===== src/rtl/soc_uart.sv =====
// soc_uart: parametrised UART with TX/RX FIFOs, a frame serialiser,
// a synchronised mid-bit receiver and sticky framing/parity/overrun flags.
module soc_uart #(
    parameter int CLK_FREQ_HZ = 10000000,
    parameter int BAUD        = 9600,
    parameter int DATA_BITS   = 8,
    parameter int PARITY      = 0,
    parameter int STOP_BITS   = 1,
    parameter int FIFO_DEPTH  = 16
) (
    input  logic                 clock,
    input  logic                 reset,
    input  logic [DATA_BITS-1:0] tx_data,
    input  logic                 tx_valid,
    output logic                 tx_ready,
    output logic                 tx_idle,
    output logic [DATA_BITS-1:0] rx_data,
    output logic                 rx_valid,
    input  logic                 rx_ready,
    output logic                 rx_frame_err,
    output logic                 rx_parity_err,
    output logic                 rx_overrun,
    input  logic                 err_clear,
    output logic                 uart_txd,
    input  logic                 uart_rxd
);
    localparam int DIV  = CLK_FREQ_HZ / BAUD;
    localparam int CW   = $clog2(DIV);
    localparam int AW   = $clog2(FIFO_DEPTH);
    localparam int CNTW = AW + 1;
    localparam logic [CW-1:0]   BIT_LOAD  = CW'(DIV - 1);
    localparam logic [CW-1:0]   HALF_LOAD = CW'(DIV / 2 - 1);
    localparam logic [CNTW-1:0] FULL      = CNTW'(FIFO_DEPTH);
    localparam logic [2:0]      LAST_BIT  = 3'(DATA_BITS - 1);
    localparam logic            PAR_ODD   = (PARITY == 1);
    localparam logic            STOP_LAST = (STOP_BITS == 2);

    typedef enum logic [2:0] {S_IDLE, S_START, S_DATA, S_PARITY, S_STOP} state_t;

    // ---------------- TX FIFO ----------------
    logic [DATA_BITS-1:0] tx_mem [FIFO_DEPTH];
    logic [AW-1:0]        tx_wr_ptr, tx_rd_ptr;
    logic [CNTW-1:0]      tx_count;
    logic                 tx_push, tx_pop;
    logic [DATA_BITS-1:0] tx_head;

    assign tx_ready = (tx_count != FULL);
    assign tx_push  = tx_valid & tx_ready;
    assign tx_head  = tx_mem[tx_rd_ptr];

    // TX FIFO storage; contents need no reset because the count gates every read
    always_ff @(posedge clock) begin
        if (tx_push) tx_mem[tx_wr_ptr] <= tx_data;
    end

    // TX FIFO pointers and occupancy
    always_ff @(posedge clock) begin
        if (reset) begin
            tx_wr_ptr <= '0;
            tx_rd_ptr <= '0;
            tx_count  <= '0;
        end else begin
            if (tx_push) tx_wr_ptr <= tx_wr_ptr + AW'(1);
            if (tx_pop)  tx_rd_ptr <= tx_rd_ptr + AW'(1);
            tx_count <= tx_count + CNTW'(tx_push) - CNTW'(tx_pop);
        end
    end

    // ---------------- TX serialiser ----------------
    state_t               tx_state;
    logic [CW-1:0]        tx_cnt;
    logic [2:0]           tx_bit;
    logic                 tx_stop_idx;
    logic [DATA_BITS-1:0] tx_shift;
    logic                 tx_par;
    logic                 tx_level;

    assign tx_idle = (tx_state == S_IDLE) && (tx_count == '0);

    // Fetch the next byte when idle, or at the end of the last stop bit for back-to-back frames
    always_comb begin
        tx_pop = 1'b0;
        if (tx_count != '0) begin
            if (tx_state == S_IDLE)
                tx_pop = 1'b1;
            else if (tx_state == S_STOP && tx_cnt == '0 && tx_stop_idx == STOP_LAST)
                tx_pop = 1'b1;
        end
    end

    // Line level belonging to the current serialiser state
    always_comb begin
        tx_level = 1'b1;
        case (tx_state)
            S_START:  tx_level = 1'b0;
            S_DATA:   tx_level = tx_shift[0];
            S_PARITY: tx_level = tx_par;
            default:  tx_level = 1'b1;
        endcase
    end

    // TX frame state machine; uart_txd is registered so it trails the state by one cycle
    always_ff @(posedge clock) begin
        if (reset) begin
            tx_state    <= S_IDLE;
            tx_cnt      <= '0;
            tx_bit      <= '0;
            tx_stop_idx <= 1'b0;
            tx_shift    <= '0;
            tx_par      <= 1'b0;
            uart_txd    <= 1'b1;
        end else begin
            uart_txd <= tx_level;
            if (tx_pop) begin
                tx_shift <= tx_head;
                tx_par   <= (^tx_head) ^ PAR_ODD;
            end
            case (tx_state)
                S_IDLE: begin
                    if (tx_pop) begin
                        tx_state <= S_START;
                        tx_cnt   <= BIT_LOAD;
                    end
                end
                S_START: begin
                    if (tx_cnt == '0) begin
                        tx_state <= S_DATA;
                        tx_cnt   <= BIT_LOAD;
                        tx_bit   <= '0;
                    end else tx_cnt <= tx_cnt - CW'(1);
                end
                S_DATA: begin
                    if (tx_cnt == '0) begin
                        tx_cnt   <= BIT_LOAD;
                        tx_shift <= {1'b0, tx_shift[DATA_BITS-1:1]};
                        if (tx_bit == LAST_BIT) begin
                            tx_state    <= (PARITY != 0) ? S_PARITY : S_STOP;
                            tx_stop_idx <= 1'b0;
                        end else tx_bit <= tx_bit + 3'd1;
                    end else tx_cnt <= tx_cnt - CW'(1);
                end
                S_PARITY: begin
                    if (tx_cnt == '0) begin
                        tx_state    <= S_STOP;
                        tx_cnt      <= BIT_LOAD;
                        tx_stop_idx <= 1'b0;
                    end else tx_cnt <= tx_cnt - CW'(1);
                end
                S_STOP: begin
                    if (tx_cnt == '0) begin
                        tx_cnt <= BIT_LOAD;
                        if (tx_stop_idx != STOP_LAST) tx_stop_idx <= 1'b1;
                        else if (tx_pop)              tx_state <= S_START;
                        else                          tx_state <= S_IDLE;
                    end else tx_cnt <= tx_cnt - CW'(1);
                end
                default: tx_state <= S_IDLE;
            endcase
        end
    end

    // ---------------- RX path ----------------
    logic rx_meta, rxs, rxs_prev;

    // Two-flop synchroniser for the asynchronous line plus one delayed copy for edge detection
    always_ff @(posedge clock) begin
        if (reset) begin
            rx_meta  <= 1'b1;
            rxs      <= 1'b1;
            rxs_prev <= 1'b1;
        end else begin
            rx_meta  <= uart_rxd;
            rxs      <= rx_meta;
            rxs_prev <= rxs;
        end
    end

    state_t               rx_state;
    logic [CW-1:0]        rx_cnt;
    logic [2:0]           rx_bit;
    logic [DATA_BITS-1:0] rx_shift;
    logic                 rx_par;
    logic                 rx_break;
    logic                 stop_sample, par_bad, rx_good, rx_push, rx_pop;

    logic [DATA_BITS-1:0] rx_mem [FIFO_DEPTH];
    logic [AW-1:0]        rx_wr_ptr, rx_rd_ptr;
    logic [CNTW-1:0]      rx_count;

    assign rx_valid    = (rx_count != '0);
    assign rx_data     = rx_valid ? rx_mem[rx_rd_ptr] : '0;
    assign rx_pop      = rx_valid & rx_ready;
    assign stop_sample = (rx_state == S_STOP) && !rx_break && (rx_cnt == '0);
    assign par_bad     = (PARITY != 0) && (((^rx_shift) ^ rx_par) != PAR_ODD);
    assign rx_good     = stop_sample && rxs && !par_bad;
    assign rx_push     = rx_good && ((rx_count != FULL) || rx_pop);

    // RX frame state machine with sticky error flags; a new error outranks err_clear
    always_ff @(posedge clock) begin
        if (reset) begin
            rx_state      <= S_IDLE;
            rx_cnt        <= '0;
            rx_bit        <= '0;
            rx_shift      <= '0;
            rx_par        <= 1'b0;
            rx_break      <= 1'b0;
            rx_frame_err  <= 1'b0;
            rx_parity_err <= 1'b0;
            rx_overrun    <= 1'b0;
        end else begin
            if (err_clear) begin
                rx_frame_err  <= 1'b0;
                rx_parity_err <= 1'b0;
                rx_overrun    <= 1'b0;
            end
            case (rx_state)
                S_IDLE: begin
                    if (rxs_prev && !rxs) begin
                        rx_state <= S_START;
                        rx_cnt   <= HALF_LOAD;
                    end
                end
                S_START: begin
                    if (rx_cnt == '0) begin
                        if (!rxs) begin
                            rx_state <= S_DATA;
                            rx_cnt   <= BIT_LOAD;
                            rx_bit   <= '0;
                        end else rx_state <= S_IDLE;
                    end else rx_cnt <= rx_cnt - CW'(1);
                end
                S_DATA: begin
                    if (rx_cnt == '0) begin
                        rx_cnt   <= BIT_LOAD;
                        rx_shift <= {rxs, rx_shift[DATA_BITS-1:1]};
                        if (rx_bit == LAST_BIT) rx_state <= (PARITY != 0) ? S_PARITY : S_STOP;
                        else                    rx_bit <= rx_bit + 3'd1;
                    end else rx_cnt <= rx_cnt - CW'(1);
                end
                S_PARITY: begin
                    if (rx_cnt == '0) begin
                        rx_par   <= rxs;
                        rx_state <= S_STOP;
                        rx_cnt   <= BIT_LOAD;
                    end else rx_cnt <= rx_cnt - CW'(1);
                end
                S_STOP: begin
                    if (rx_break) begin
                        if (rxs) begin
                            rx_break <= 1'b0;
                            rx_state <= S_IDLE;
                        end
                    end else if (rx_cnt == '0) begin
                        if (!rxs) begin
                            rx_frame_err <= 1'b1;
                            rx_break     <= 1'b1;
                        end else begin
                            if (par_bad)       rx_parity_err <= 1'b1;
                            else if (!rx_push) rx_overrun    <= 1'b1;
                            rx_state <= S_IDLE;
                        end
                    end else rx_cnt <= rx_cnt - CW'(1);
                end
                default: rx_state <= S_IDLE;
            endcase
        end
    end

    // RX FIFO storage
    always_ff @(posedge clock) begin
        if (rx_push) rx_mem[rx_wr_ptr] <= rx_shift;
    end

    // RX FIFO pointers and occupancy
    always_ff @(posedge clock) begin
        if (reset) begin
            rx_wr_ptr <= '0;
            rx_rd_ptr <= '0;
            rx_count  <= '0;
        end else begin
            if (rx_push) rx_wr_ptr <= rx_wr_ptr + AW'(1);
            if (rx_pop)  rx_rd_ptr <= rx_rd_ptr + AW'(1);
            rx_count <= rx_count + CNTW'(rx_push) - CNTW'(rx_pop);
        end
    end
endmodule

===== config.mk =====
export PLATFORM = ihp-sg13g2
export DESIGN_NAME = soc_uart
export DESIGN_NICKNAME = d
export VERILOG_FILES = /design/src/rtl/soc_uart.sv
export SDC_FILE = /design/constraint.sdc
export NUM_CORES = 1
export LEC_CHECK = 0
export ABC_AREA = 1
export BUFFER_PORTS_ARGS = -buffer_cell sg13g2_buf_2
export CORE_UTILIZATION = 50
export CTS_CLUSTER_DIAMETER = 30
export DETAILED_ROUTE_END_ITERATION = 8
export PLACE_DENSITY = 0.79
export RECOVER_POWER = 100
export SETUP_SLACK_MARGIN = 0.5
export SLEW_MARGIN = 20
export SYNTH_ARGS = -nofsm -noshare
export SYNTH_HDL_FRONTEND = slang
export SYNTH_SLANG_ARGS = --single-unit

===== constraint.sdc =====
create_clock -name clock -period 4.8 [get_ports clock]
set_input_delay 0.48 -clock clock [delete_from_list [all_inputs] [get_ports clock]]
set_output_delay 0.48 -clock clock [all_outputs]
set_load 0.005 [all_outputs]

Word-level counts from Yosys, hierarchy flattened
Memory sizes are Yosys's and may differ from the RTL's. A register that Yosys moved wholly into a read port is not among the register bits.
Cells that the tools add are included.
Word-level totals
  register bits after elaboration: 85
  bits in latches: 0
  memory bits (writable): 256
  memory bits (read-only): 0
  word-level logic and storage cells: 179
  memories kept: 2
Cells by class
  $add $sub $neg: 12
  $mul: 0
  divide/modulo/power cells: 0
  magnitude comparators: 0
  equality and inequality tests: 31
  shift-type cells: 0
  multiplexer cells: 74
  bitwise gates (word level): 3
  reduce and logical (&&, ||, !) cells: 34
Memories
  rx_mem: depth 16, width 8, read ports 1, clocked after Yosys merged registers in 1, write ports 1, RTL line 186  | logic [DATA_BITS-1:0] rx_mem [FIFO_DEPTH];
  tx_mem: depth 16, width 8, read ports 1, clocked after Yosys merged registers in 1, write ports 1, RTL line 41  | logic [DATA_BITS-1:0] tx_mem [FIFO_DEPTH];
Operator list (count)
  2-to-1 mux 11 bit: 8
  2-to-1 mux 3 bit: 22
  case mux 11 bit (4 select lines): 1
  2-to-1 mux 8 bit: 4
  inequality test 2 bit, second input constant: 16
  case mux 3 bit (5 select lines): 2
  2-to-1 mux 1 bit: 27
  logical NOT 11 bit: 2
  case mux 11 bit (2 select lines): 1
  subtractor 11 x 1 -> 11 bit, second input constant: 2
  adder 4 x 1 -> 4 bit, second input constant: 4
  2-to-1 mux 4 bit: 4
  AND reduction 5 bit: 3
  == test 3 x 2 -> 1 bit, second input constant: 4
  == test 3 bit, second input constant: 4
  case mux 3 bit (2 select lines): 2
  adder 5 x 1 -> 5 bit: 2
  inequality test 5 bit, second input constant: 2
  nonzero test 5 bit: 2
  subtractor 5 x 1 -> 5 bit: 2
  logical AND 1 bit: 8
  XOR reduction 8 bit: 1
  AND reduction 7 bit: 1
  adder 3 x 1 -> 3 bit, second input constant: 2
  20 further kinds: 28

Longest topological paths before layout
Gate-level depths: netlist of run 1.
  depth in word-level cells: 10
  mapped depth: 14
  gate-level depth less buffers: 13

Least setup slack after synthesis of run 1
Ideal clock, no wire load.
  path kind: flip-flop to flip-flop
  from: register rx_cnt[0]
  to: memory rx_mem[0][0]
  setup time: 0.128 ns
  arrival time: 1.580 ns
  data required time: 4.672 ns
  slack: 3.092 ns
  stages on the path, launching flop included: 12
  path buffers: 2
  period minus slack after synthesis: 1.708 ns
  cell sequence: dfrbpq_1 -> nor2_2 -> nand4_1 -> nor3_2 -> nand4_1 -> nor3_2 -> nand3_1 -> buf_4 -> nor3_2 -> nand2_2 -> buf_4 -> o21ai_1
On the way
  cells in the longest elaborated chain, start to end: 6
Ends and longest elaborated chain
  start: declaration: RTL line 179  | logic [CW-1:0] rx_cnt;
  start signal: assignment: RTL line 230  | end else rx_cnt <= rx_cnt - CW'(1);
  start signal: assignment: RTL line 238  | end else rx_cnt <= rx_cnt - CW'(1);
  start signal: assignment: RTL line 245  | end else rx_cnt <= rx_cnt - CW'(1);
  logical NOT 11 bit: RTL line 193  | assign stop_sample = (rx_state == S_STOP) && !rx_break && (rx_cnt == '0);
  logical AND 1 bit: RTL line 193
  logical AND 1 bit: RTL line 195  | assign rx_good = stop_sample && rxs && !par_bad;
  logical AND 1 bit: RTL line 196  | assign rx_push = rx_good && ((rx_count != FULL) || rx_pop);
  2-to-1 mux 1 bit: RTL line 271  | if (rx_push) rx_mem[rx_wr_ptr] <= rx_shift;
  2-to-1 mux 1 bit (implied by the code): RTL line 271
  end: declaration: RTL line 186
Every way passes these cells.

Worst setup path after layout of run 1
  from: register rx_cnt[0]
  to: memory rx_mem[13][3]
The elaborated chain is that of the path after synthesis.

==> run summary, run 1 <==
The run finished, with violations left. The final reports fail on max-fanout violations. The worst setup path is captured at a register.

Number of CTS-inserted buffers: 113. The clock tree root driver cell is buf_8. The worst register-to-register path begins at rx_cnt[0]. The worst setup path startpoint was rx_cnt[0]. The worst path in the final design needs a cycle of 2768 ps, including I/O delays and setup. The transition time of the tightest slew-check pin was 522.0 ps. The count of buffers inserted at the top-level ports was 27; the maximum fanout along the worst path was 8.

The tools report the number of max-cap violations as 0. Post-route fraction of the period consumed by the critical path: 57.67%. For the largest net degree at the start of global routing, the log shows 17.

For the final database, setup skew stands at 8.463 ps. Total routed wirelength: 60.07 mm. Using the TritonRoute via totals, the vias-per-cell ratio works out to 5.855.

A synthesized cell averages 15.53 um^2. After clock tree synthesis, the setup repair step added 0 buffers. The run gives 1 as the number of max-fanout violations in the final report. The net count of the finished layout is 2,521. After detailed routing, the number of remaining DRC violations is 0. The overall routing resource usage is 9.804%.

The run gives 64 as the number of placement rows. The cell taking the most area after synthesis is dfrbpq_1. The largest vdd supply drop came out at 0.005307 V. For this block, the via count after detailed routing is 15,065.

The post-route netlist has 6.840% of its cells at a drive strength greater than 1. Traced cell by cell, the critical path runs through nor2_1 -> nand4_1 -> nor3_1 -> nand4_1 -> nor3_1 -> nand3_1 -> nor3_1 -> nand2_1 -> buf_1 -> buf_1 -> o21ai_1. The top cell type by area accounts for 55.88% of the synthesized area. On the worst path, the slowest cell contributes a delay of 310 ps. The CTS clock-pin slew for the worst setup and hold paths was 20 ps; the share of the yosys chip area belonging to registers was 55.88%.

The logs give 361.3 MHz for the timing-limited maximum frequency and 79.18% for the worst slew margin relative to its limit. The first routing iteration left 948 violations. The region available for standard cell placement spans 59,690 um^2. The tools report the tap cell count as 0.

The wire length of the first global-routing pass was 95.47 mm; the post-route cell area was 39,260 um^2. The total of cells resized after clock tree synthesis came out at 0. The run gives 3040 ps as the arrival time at the worst endpoint. The repair_antennas step left the layout with diodes totalling 0. After synthesis, the netlist uses 28 different library cells. Worst min-delay path class: input pin to register. Setup violations remaining at the end of the flow were counted as 0. The total number of yosys warnings was 1; the remaining antenna violation count was 0. The total negative setup slack was 0 ps; the number of I/O pins was 29. At the end of routability-driven placement, the weighted congestion stood at 0.4662.

The via count of the first global-routing pass came out at 14,601. TritonCTS built the clock tree. The analysis attributes to cell leakage a power of 1579 nW. The count of hold buffers inserted by post-cts repair was 0; the synthesized instance count was 1,965. For this run, the leading register cell type out of synthesis is dfrbpq_1. Setup repair after global routing left no endpoint under its margin.

In this run the most critical hold path is launched from tx_data[5]. The clock passes through at most 3 buffers. The clock tree synthesis step divided the H-tree into 4 levels. The library cells used most frequently in the layout, excluding fill and tap cells, are o21ai_1, nand2_1, dfrbpq_1, tiehi, a21oi_1. Clock latency reported for the late side of the worst-skew pair: 410 ps.

The register bit count reported by yosys works out to 348. STA puts the critical path data required time at 5070 ps. The initial antenna violation count is 0, and the number of clock sinks is 348. The initial utilization of the core area, before any placement, comes to 51.12%. The average wire length per cell after detail routing was 23.35 um. Among the stages of the critical path, the cell type that occurs most often is nor3_1. The floorplan step set the die width to 282.0 um. In this run the power density over the cells is 278.7 nW/um^2. The number of detailed-route iterations in the first pass came out at 5. The post-DP HPWL came out at 42.08 mm.

From synthesis to final layout, the design area changed by 28.67%. For this design, the slowest cell found on the critical path is nor3_1. The post-synthesis instance area was 30,510 um^2. Max-slew violation count: 0.

The final-report hold violation count came out at 0. The floorplan step defined a die boundary enclosing 79,540 um^2. The logs give 33,540 um^2 for the placed standard-cell area and 0 for the total global routing overflow. In the post-synthesis netlist, the biggest area contributors are dfrbpq_1, o21ai_1, nand2_1. STA classifies the critical path startpoint as a register. The critical path class was register to register. The library cell used most frequently in the layout, excluding fill and tap cells, is o21ai_1.

The die is 282.0 um tall.
-- layer usage --
layer / track usage [%] / up-vias / wire [um]
Metal5: 0 / - / 163
Metal4: 0.2642 / 19 / 3142
Metal3: 14.66 / 548 / 24910
Metal2: 25.45 / 6873 / 31860
Metal1: - / 7625 / -
-- final cells by class --
| type | count | area (um^2) |
|---|---|---|
| clock buffers | 129 | 5503 |
| clock inverters | 52 | 359.3 |
| fillers | 2739 | 20430 |
| inverters | 190 | 1034 |
| multi-input cells | 1301 | 11280 |
| flip-flops and latches | 348 | 17050 |
| tie cells | 349 | 2533 |
| repair buffers | 204 | 1504 |
-- logic make-up after synthesis --
family	share of synthesized area (%)
compound gates	19.73
simple gates	16.77
flops	55.88
buf+inv	6.726
xor+xnor	0.8563
other cells	0.04757
-- worst max-delay path, delay by kind of cell, from the launching register on --
family / cells / cell delay (ps)
simple gates: 8 / 2010
buf+inv: 2 / 340
flops: 1 / 190
compound gates: 1 / 100
-- where the power goes --
part / internal, W / switching, W
clock network: 0.00369 / 0.00131
logic: 0.000488 / 0.000954
registers: 0.00436 / 0.000133
-- flip-flops by register name, summed over array words and instances (netlist names), 3 cells and up, named ones only --
register   flops
tx_shift       8
tx_mem       128
rx_wr_ptr      4
rx_count       5
tx_wr_ptr      4
rx_state       3
tx_count       5
rx_cnt        11
rx_bit         3
tx_cnt        11
rx_mem       128
rx_rd_ptr      4
tx_bit         3
tx_rd_ptr      4
tx_state       3
rx_shift       8
-- cell usage after synthesis, types with 16 or more instances --
cell,count
buf_4,16
nand2b_1,19
nand2_1,354
nand3_1,85
dfrbpq_1,348
inv_1,190
nor3_1,37
nand2_2,17
a21oi_1,213
nor2_1,77
nor2b_1,19
buf_1,107
o21ai_1,394
a21o_1,34
-- metrics by stage --
step | hold WS (ps) | instances | setup WS [ps] | util (%) | total power [W]
floorplan | 252.6 | 2312 | 3092 | - | 0.005512
global placement | 256.0 | 2392 | 2628 | 56.20 | 0.005856
detailed placement | 260.0 | 2392 | 2544 | 56.20 | 0.005913
CTS | 222.4 | 2573 | 2098 | 66.02 | 0.01095
global route | 217.0 | 2573 | 1676 | 65.77 | 0.01130
finish | 247.9 | 2573 | 2032 | 65.77 | 0.01094
-- final timing paths --
path                   endpoint  cells past startpoint  slack [ps]
setup / recovery  rx_mem[13][3]                     11        2030
hold / removal    tx_mem[13][5]                      3         250
setup reg to reg  rx_mem[13][3]                     11        2030
hold reg to reg             rxs                      1         260
Note: power is estimated with default switching activity, not from simulation.
==> run 2, diff against run 1 <==
--- a/config.mk
+++ b/config.mk
@@ -5,12 +5,12 @@
 export SDC_FILE = /design/constraint.sdc
 export NUM_CORES = 1
 export LEC_CHECK = 0
-export ABC_AREA = 1
+export ABC_AREA = 0
 export BUFFER_PORTS_ARGS = -buffer_cell sg13g2_buf_2
 export CORE_UTILIZATION = 50
 export CTS_CLUSTER_DIAMETER = 30
 export DETAILED_ROUTE_END_ITERATION = 8
-export PLACE_DENSITY = 0.79
+export PLACE_DENSITY = 0.81
 export RECOVER_POWER = 100
 export SETUP_SLACK_MARGIN = 0.5
 export SLEW_MARGIN = 20
==> constraint.sdc (replaced) <==
create_clock -name clock -period 2.5 [get_ports clock]
set_input_delay 0.25 -clock clock [delete_from_list [all_inputs] [get_ports clock]]
set_output_delay 0.25 -clock clock [all_outputs]
set_load 0.005 [all_outputs]
==> run 2 against run 1 <==
  * The run still ends with max-fanout violations unresolved
  * Sequential power is 93% higher
  * Flip-flop and latch count stayed put
  * Total power is 94% higher
  * Fmax is 34% higher
  * Critical path depth is 2 lower
  * Clock-buffer cell count is 6 higher
  * Combinational power is 83% higher
  * Worst setup slack worse by 1600 ps
  * Critical path type unchanged
  * Critical endpoint is now rx_mem[7][3]
==> run summary, run 2 <==
The timing-limited maximum frequency is 485.3 MHz. The element type at the critical path end was a register. For the pin with the worst max-slew slack, the measured transition is 485.2 ps. For the worst-skew pair, the clock arrives at the later sink with an insertion delay of 410 ps. The run gives 35 as the number of unique standard cell types used by synthesis. Combinational logic is responsible for 12.4% of the overall power.

Clock tree synthesis inserted a total of 112 buffers. Leaving out fill and tap cells, the most frequent cells in the layout are tiehi, dfrbpq_1, mux2_1. The first global-routing pass estimated 79.35 mm of wire. The count of nets left with antenna violations once routing finished came out at 0. The total power per unit cell area came out at 549.8 nW/um^2.

The commonest cells after synthesis are dfrbpq_1, mux2_1, buf_1. The initial antenna violation count was 0; the clock share of power was 46.6%. After synthesis, the cell types taking the most area are dfrbpq_1, mux2_1, mux4_1. The CTS clock-pin slew for the worst setup and hold paths came out at 20 ps. STA classifies the critical path startpoint as a register.

Largest net degree at the start of global routing: 17. Most frequently used flop master after synthesis: dfrbpq_1. Using the TritonRoute via totals, the vias-per-cell ratio works out to 5.891. The number of max-fanout violations in the final report is 1.

Total routed wirelength: 49.80 mm. The net switching share of the total power is 19.65%, and the vias after detailed routing is 10,698. Sequential cells burn 41.0% of the power. The synthesized design devotes to its leading area cell type 57.00% of total area.

Fill cells in the final layout number 2,491. The number of clock sinks was 348; the area taken by flip-flops and latches was 17,050 um^2. The critical path in this run is classified as register to register.

The tools report the share of the yosys chip area belonging to registers as 57.00%. For this run, design rule violations remaining after detail routing come to 0. The y dimension of the die was 279.6 um; the via count of the first global-routing pass was 11,490. The average wire length per cell after detail routing works out to 27.42 um.

In this run the horizontal extent of the chip is 279.6 um. In this run the worst path has a maximum fanout of 7. The run gives 64 as the number of placement rows. From synthesis to final layout, the design area changed by 28.76%. The logs give 0 for the count of endpoints failing setup in the final report and 59,110 um^2 for the core region area. In this run the static leakage power is 1632 nW. The tools report the number of detailed-route iterations in the first pass as 5.

The run gives 11,800 um^2 as the total area of multi-input combinational cells. The floorplan step defined a die boundary enclosing 78,170 um^2. Number of cells after detailed placement: 1,626. Setup repair after global routing left no endpoint under its margin. The register bit count reported by yosys is 348, and the total global routing overflow is 0.

The wire-length estimate of the detail-placed layout is 33.66 mm. The synthesized area divided by synthesized cell count is 23.31 um^2. dfrbpq_1 takes more of the synthesized area than any other cell. The worst path uses 82.42% of the clock period.

Summed over all nets, the switching power comes to 0.004160 W. The internal power contribution was 0.01701 W. For this block, the initial DRC count from the detailed router was 533.

The routed design could run at a clock period as short as 2060 ps. The worst hold path belongs to the class input pin to register. In this run the deepest clock path goes through 3 buffers. At the worst endpoint, the required time is 2780 ps. The design received a total of 0 well taps at floorplan. The flow ran to the end, but the final reports show violations.

The overall routing resource usage was 8.518%. The final reports fail on max-fanout violations. The tools report the final-report hold violation count as 0. The share of cells above drive strength 1 works out to 11.01%. Routability-driven placement finished with a final weighted congestion of 0.4558.

In the final design database the tool counted 1,761 nets. The most common cell in the netlist is dfrbpq_1. 29 I/O pins were placed. The worst-case IR drop observed on VDD is 0.006648 V.

The repair_antennas step left the layout with diodes totalling 0. The run gives 1,283 as the synthesized instance count. The clock tree root driver cell is buf_8. TritonCTS built the clock tree. After routing, the total negative slack on setup checks comes to 0 ps.

At the worst endpoint, the arrival time is 2340 ps. The clock arrives with 11.00 ps of skew. After synthesis the cells add up to 29,910 um^2. The number of max-cap violations was 0. The largest registers in the layout are rx_mem x128, tx_mem x128.

The tools report the number of standard cells in the layout, taps in and fillers out as 1,816. The total number of yosys warnings was 1; the effective utilization at floorplan was 50.61%. The count of buffers inserted at the top-level ports was 27. The library cell used most frequently in the layout, excluding fill and tap cells, is tiehi. The tools report the max-slew violation count as 0. The tools report the worst slew margin relative to its limit as 80.65%.

Deepest level of the CTS H-tree: 4.
[run 2: area by class of cell]
class	count	area share, %
sequential	348	44.27
timing repair buffer	126	2.633
tie	349	6.577
clock inverter	48	0.8527
multi-input combinational	791	30.63
clock buffer	135	14.77
inverter	19	0.2732
[run 2: kinds of logic after synthesis]
logic type	Yosys count	share of synthesized area, %
and+or+nand+nor	318	9.160
buffers and inverters	142	3.506
DFF	348	57.00
xor gates and xnor gates	39	1.893
muxes	338	25.24
AOI/OAI and AO/OA	96	3.158
other	2	0.04853
[run 2: worst max-delay path: stages, from the launching register on]
cell	delay, ps
dfrbpq_1	210
nor4_1	440
nand4_1	200
buf_1	130
nor3_2	100
buf_8	110
and3_1	170
nand2_1	230
buf_1	200
mux2_1	160
[run 2: final timing paths]
path                                endpoint  startpoint  slack [ps]  depth (start not counted)
worst max-delay path            rx_mem[7][3]   rx_cnt[1]         440                          9
worst min-delay path            tx_mem[1][3]  tx_data[3]          40                          2
worst min register to register           rxs     rx_meta         280                          1
worst max register to register  rx_mem[7][3]   rx_cnt[1]         440                          9
[run 2: metrics by stage]
step                      util (%)  hold slack (ps)  power, W  setup slack, ps  instance area, um^2
final                        65.16            44.64   0.02117            439.5                38510
after global routing         65.16            13.18   0.02182            275.5                38510
after CTS                    65.16            18.03   0.02120            479.3                38510
after detailed placement     54.84            280.4   0.01129            476.5                32420
after global placement       54.84            267.7   0.01121            563.7                32420
after floorplan                  -            266.5   0.01071            818.3                32430
[run 2: routing by layer]
layer | vias to the layer above | global-route usage, % | wire [um]
Metal1 | 5555 | - | -
Metal2 | 4948 | 22.21 | 28570
Metal3 | 195 | 12.72 | 20210
Metal4 | 0 | 0.07143 | 1018
Metal5 | - | 0 | 0
[run 2: power groups by stage]
stage	logic [W]	registers [W]	clock network [W]
final	0.00264	0.00868	0.00986
after detailed placement	0.00256	0.00873	0
after global placement	0.00251	0.00870	0
after global routing	0.00289	0.00873	0.0102
after CTS	0.00261	0.00868	0.00991
after floorplan	0.00212	0.00858	0
[run 2: repair_timing]
item                                    CTS  global route
setup buffers                             3             2
resized for setup                         5            18
hold endpoints to repair                  2             0
pin swaps                                 1             2
endpoints found under the setup margin   91           125
hold buffers                              2             0
==> run 3, diff against run 2 <==
--- a/config.mk
+++ b/config.mk
@@ -5,12 +5,12 @@
 export SDC_FILE = /design/constraint.sdc
 export NUM_CORES = 1
 export LEC_CHECK = 0
-export ABC_AREA = 0
+export ABC_AREA = 1
 export BUFFER_PORTS_ARGS = -buffer_cell sg13g2_buf_2
 export CORE_UTILIZATION = 50
 export CTS_CLUSTER_DIAMETER = 30
 export DETAILED_ROUTE_END_ITERATION = 8
-export PLACE_DENSITY = 0.81
+export PLACE_DENSITY = 0.79
 export RECOVER_POWER = 100
 export SETUP_SLACK_MARGIN = 0.5
 export SLEW_MARGIN = 20
==> constraint.sdc (replaced) <==
create_clock -name clock -period 2 [get_ports clock]
set_input_delay 0.2 -clock clock [delete_from_list [all_inputs] [get_ports clock]]
set_output_delay 0.2 -clock clock [all_outputs]
set_load 0.005 [all_outputs]
==> run 3 against run 2 <==
  * The flow finishes with violations (max-fanout violations, negative setup slack)
  * Utilization rose by 8.5 points
  * Final area rose by 14%
  * Clock-buffer cell count shrank 4
  * Final cell count rose by 53%
  * Critical path depth rose by 8
==> run summary, run 3 (synthesis results as in run 1) <==
Setup repair after global routing could not meet its margin everywhere. After global routing the overflow that remains totals 0. During placement, the flow inserted port buffers numbering 27.

Summed over all cells, the static leakage comes to 1466 nW. The max-slew violation count is 0. The remaining antenna violation count came out at 0. The effective utilization at floorplan is 51.12%, and the CTS clock-pin slew for the worst setup and hold paths is 20 ps. The min-delay analysis places its worst path in the category input pin to register. In this run, the number of DRC markers left after iteration 0 of detailed routing was 2,271. The first global-routing pass estimated 112.9 mm of wire. Setup violations remaining at the end of the flow were counted as 155.

The deepest level of the CTS H-tree was 4. The worst setup path is captured at a register. Static timing analysis puts the maximum clock frequency at 443.9 MHz.

For the clock latency reported for the late side of the worst-skew pair, the log shows 420 ps. The floorplan has 64 rows. Number of clock sinks: 348. The number of max-fanout violations in the final report came out at 1.

The tools report the post-DP HPWL as 41.84 mm. The worst pin sits at a relative slew slack of 82.76%. The die covers 79,540 um^2. The largest registers in the layout are rx_mem x128, tx_mem x128. The worst setup path startpoint was rx_state[1].

The tools report the number of cells after detailed placement as 2,413. The run gives 5 as the number of detailed-route iterations in the first pass. Data required time at the worst endpoint: 2280 ps. Tap insertion was completed with 0 tapcells. The clock arrives with 21.32 ps of skew. Most common cell after layout, fill and taps aside: o21ai_1. Along the worst path, the maximum fanout reaches 8.

The width of the die is 282.0 um, and the largest net degree at the start of global routing is 17. The total negative setup slack was -22,110 ps; the total power per unit cell area was 653.0 nW/um^2. The die is 282.0 um tall. Dividing the detail-routed wire length by the instance count gives 33.52 um. The length of routed Metal4 wiring was 16.18 mm. The final reports fail on max-fanout violations, negative setup slack. Once layout is complete, the utilization of the core stands at 73.61%. No sink is reached through more buffers than the 3 on the longest clock path. The share of cells above drive strength 1 was 20.56%. In the layout the commonest cells are o21ai_1, tiehi, dfrbpq_1.

The arrival time at the worst endpoint is 2530 ps. The tools report the via count of the first global-routing pass as 16,010. The setup path with the least slack is of type register to register.

The run gives 33.73 mm as the total Metal3 wirelength after detailed routing. The vias per cell was 6.797; the largest vdd supply drop was 0.02650 V. The overall routing resource usage is 11.87%, and the transition time of the tightest slew-check pin is 432.2 ps.

Detailed routing inserted a total of 18,909 vias. The post-detailed-route DRC marker count came out at 0. The tools report the core region area as 59,690 um^2. In this run, CTS created clock tree buffers numbering 113. The clock period minus worst slack is 2253 ps, and the post-layout worst setup margin is -252.6 ps. Of the available clock period, the critical path in the final layout requires 112.6%.

Reg-to-reg critical path startpoint: rx_state[1]. The startpoint class of the critical path is a register. Wires add up to 93.24 mm.

The flow ran to the end, but the final reports show violations. The final-report hold violation count is 0, and the routed length on Metal2 is 43.05 mm. The number of I/O pins is 29, and the number of standard cells in the layout, taps in and fillers out is 2,782.

TritonCTS built the clock tree. Routability-driven placement finished with a final weighted congestion of 0.4640. In the final design database the tool counted 2,733 nets. Relative to the synthesized area, the layout overhead comes to 44.01%. The tools report the initial antenna violation count as 0.

The startpoint identified for the worst hold timing path is tx_data[7]. The tree is rooted in a buf_8. The number of antenna diodes in the final layout is 0. The tool flagged a number of max-cap violations equal to 0.
## run 3: area by class of cell
| cell class | count | area, um^2 |
|---|---|---|
| clock buffers | 131 | 5572 |
| clock inverters | 47 | 315.7 |
| fillers | 2028 | 15750 |
| inverters | 190 | 1138 |
| multi-input cells | 1301 | 12030 |
| flip-flops and latches | 348 | 17070 |
| tie cells | 349 | 2533 |
| repair buffers | 416 | 5276 |
## run 3: power breakdown
group	internal (W)	switching (W)
Clock	0.00896	0.00347
Combinational	0.00203	0.00337
Sequential	0.0105	0.000390
## run 3: final timing paths
check / end / slack, ps / cells past startpoint
worst max register to register: rx_mem[4][2] / -250 / 17
worst min-delay path: tx_mem[0][7] / 70 / 3
worst min register to register: rxs / 260 / 1
worst max-delay path: rx_mem[4][2] / -250 / 17
## run 3: metal layers
metal	part of all wire (%)	GRT usage, %	vias to the layer above
Metal2	46	31.50	8828
Metal1	-	-	8036
Metal5	0.30	0	-
Metal4	17	1.418	65
Metal3	36	16.36	1980
## run 3: timing repair
item	4_1_cts	5_1_grt
endpoints found under the hold margin	5	0
hold buffers	5	0
pin swaps	93	107
resized for setup	318	225
endpoints found under the setup margin	299	293
setup buffers	111	75
## run 3: metrics by stage
stage          total power [W]  area (um^2)  setup slack (ps)  hold slack (ps)
3_3_place_gp           0.01412        33780             95.62            256.2
3_5_place_dp           0.01427        33780             75.80            256.8
5_1_grt                0.02931        43940            -298.6            59.64
2_1_floorplan          0.01327        33080             294.3            252.6
6_report               0.02869        43940            -252.6            66.50
4_1_cts                0.02712        42220             108.2            27.53
## run 3: worst max-delay path: stages (launching register included)
cell	delay, ps
dfrbpq_1	200
inv_1	120
nand2_2	110
nor2_1	140
inv_1	140
nor2_2	130
inv_1	70
nor3_2	130
buf_1	110
nand3_1	150
buf_8	140
nor3_2	110
buf_2	120
nand2_2	100
buf_8	130
buf_1	80
nand2_2	40
o21ai_1	80
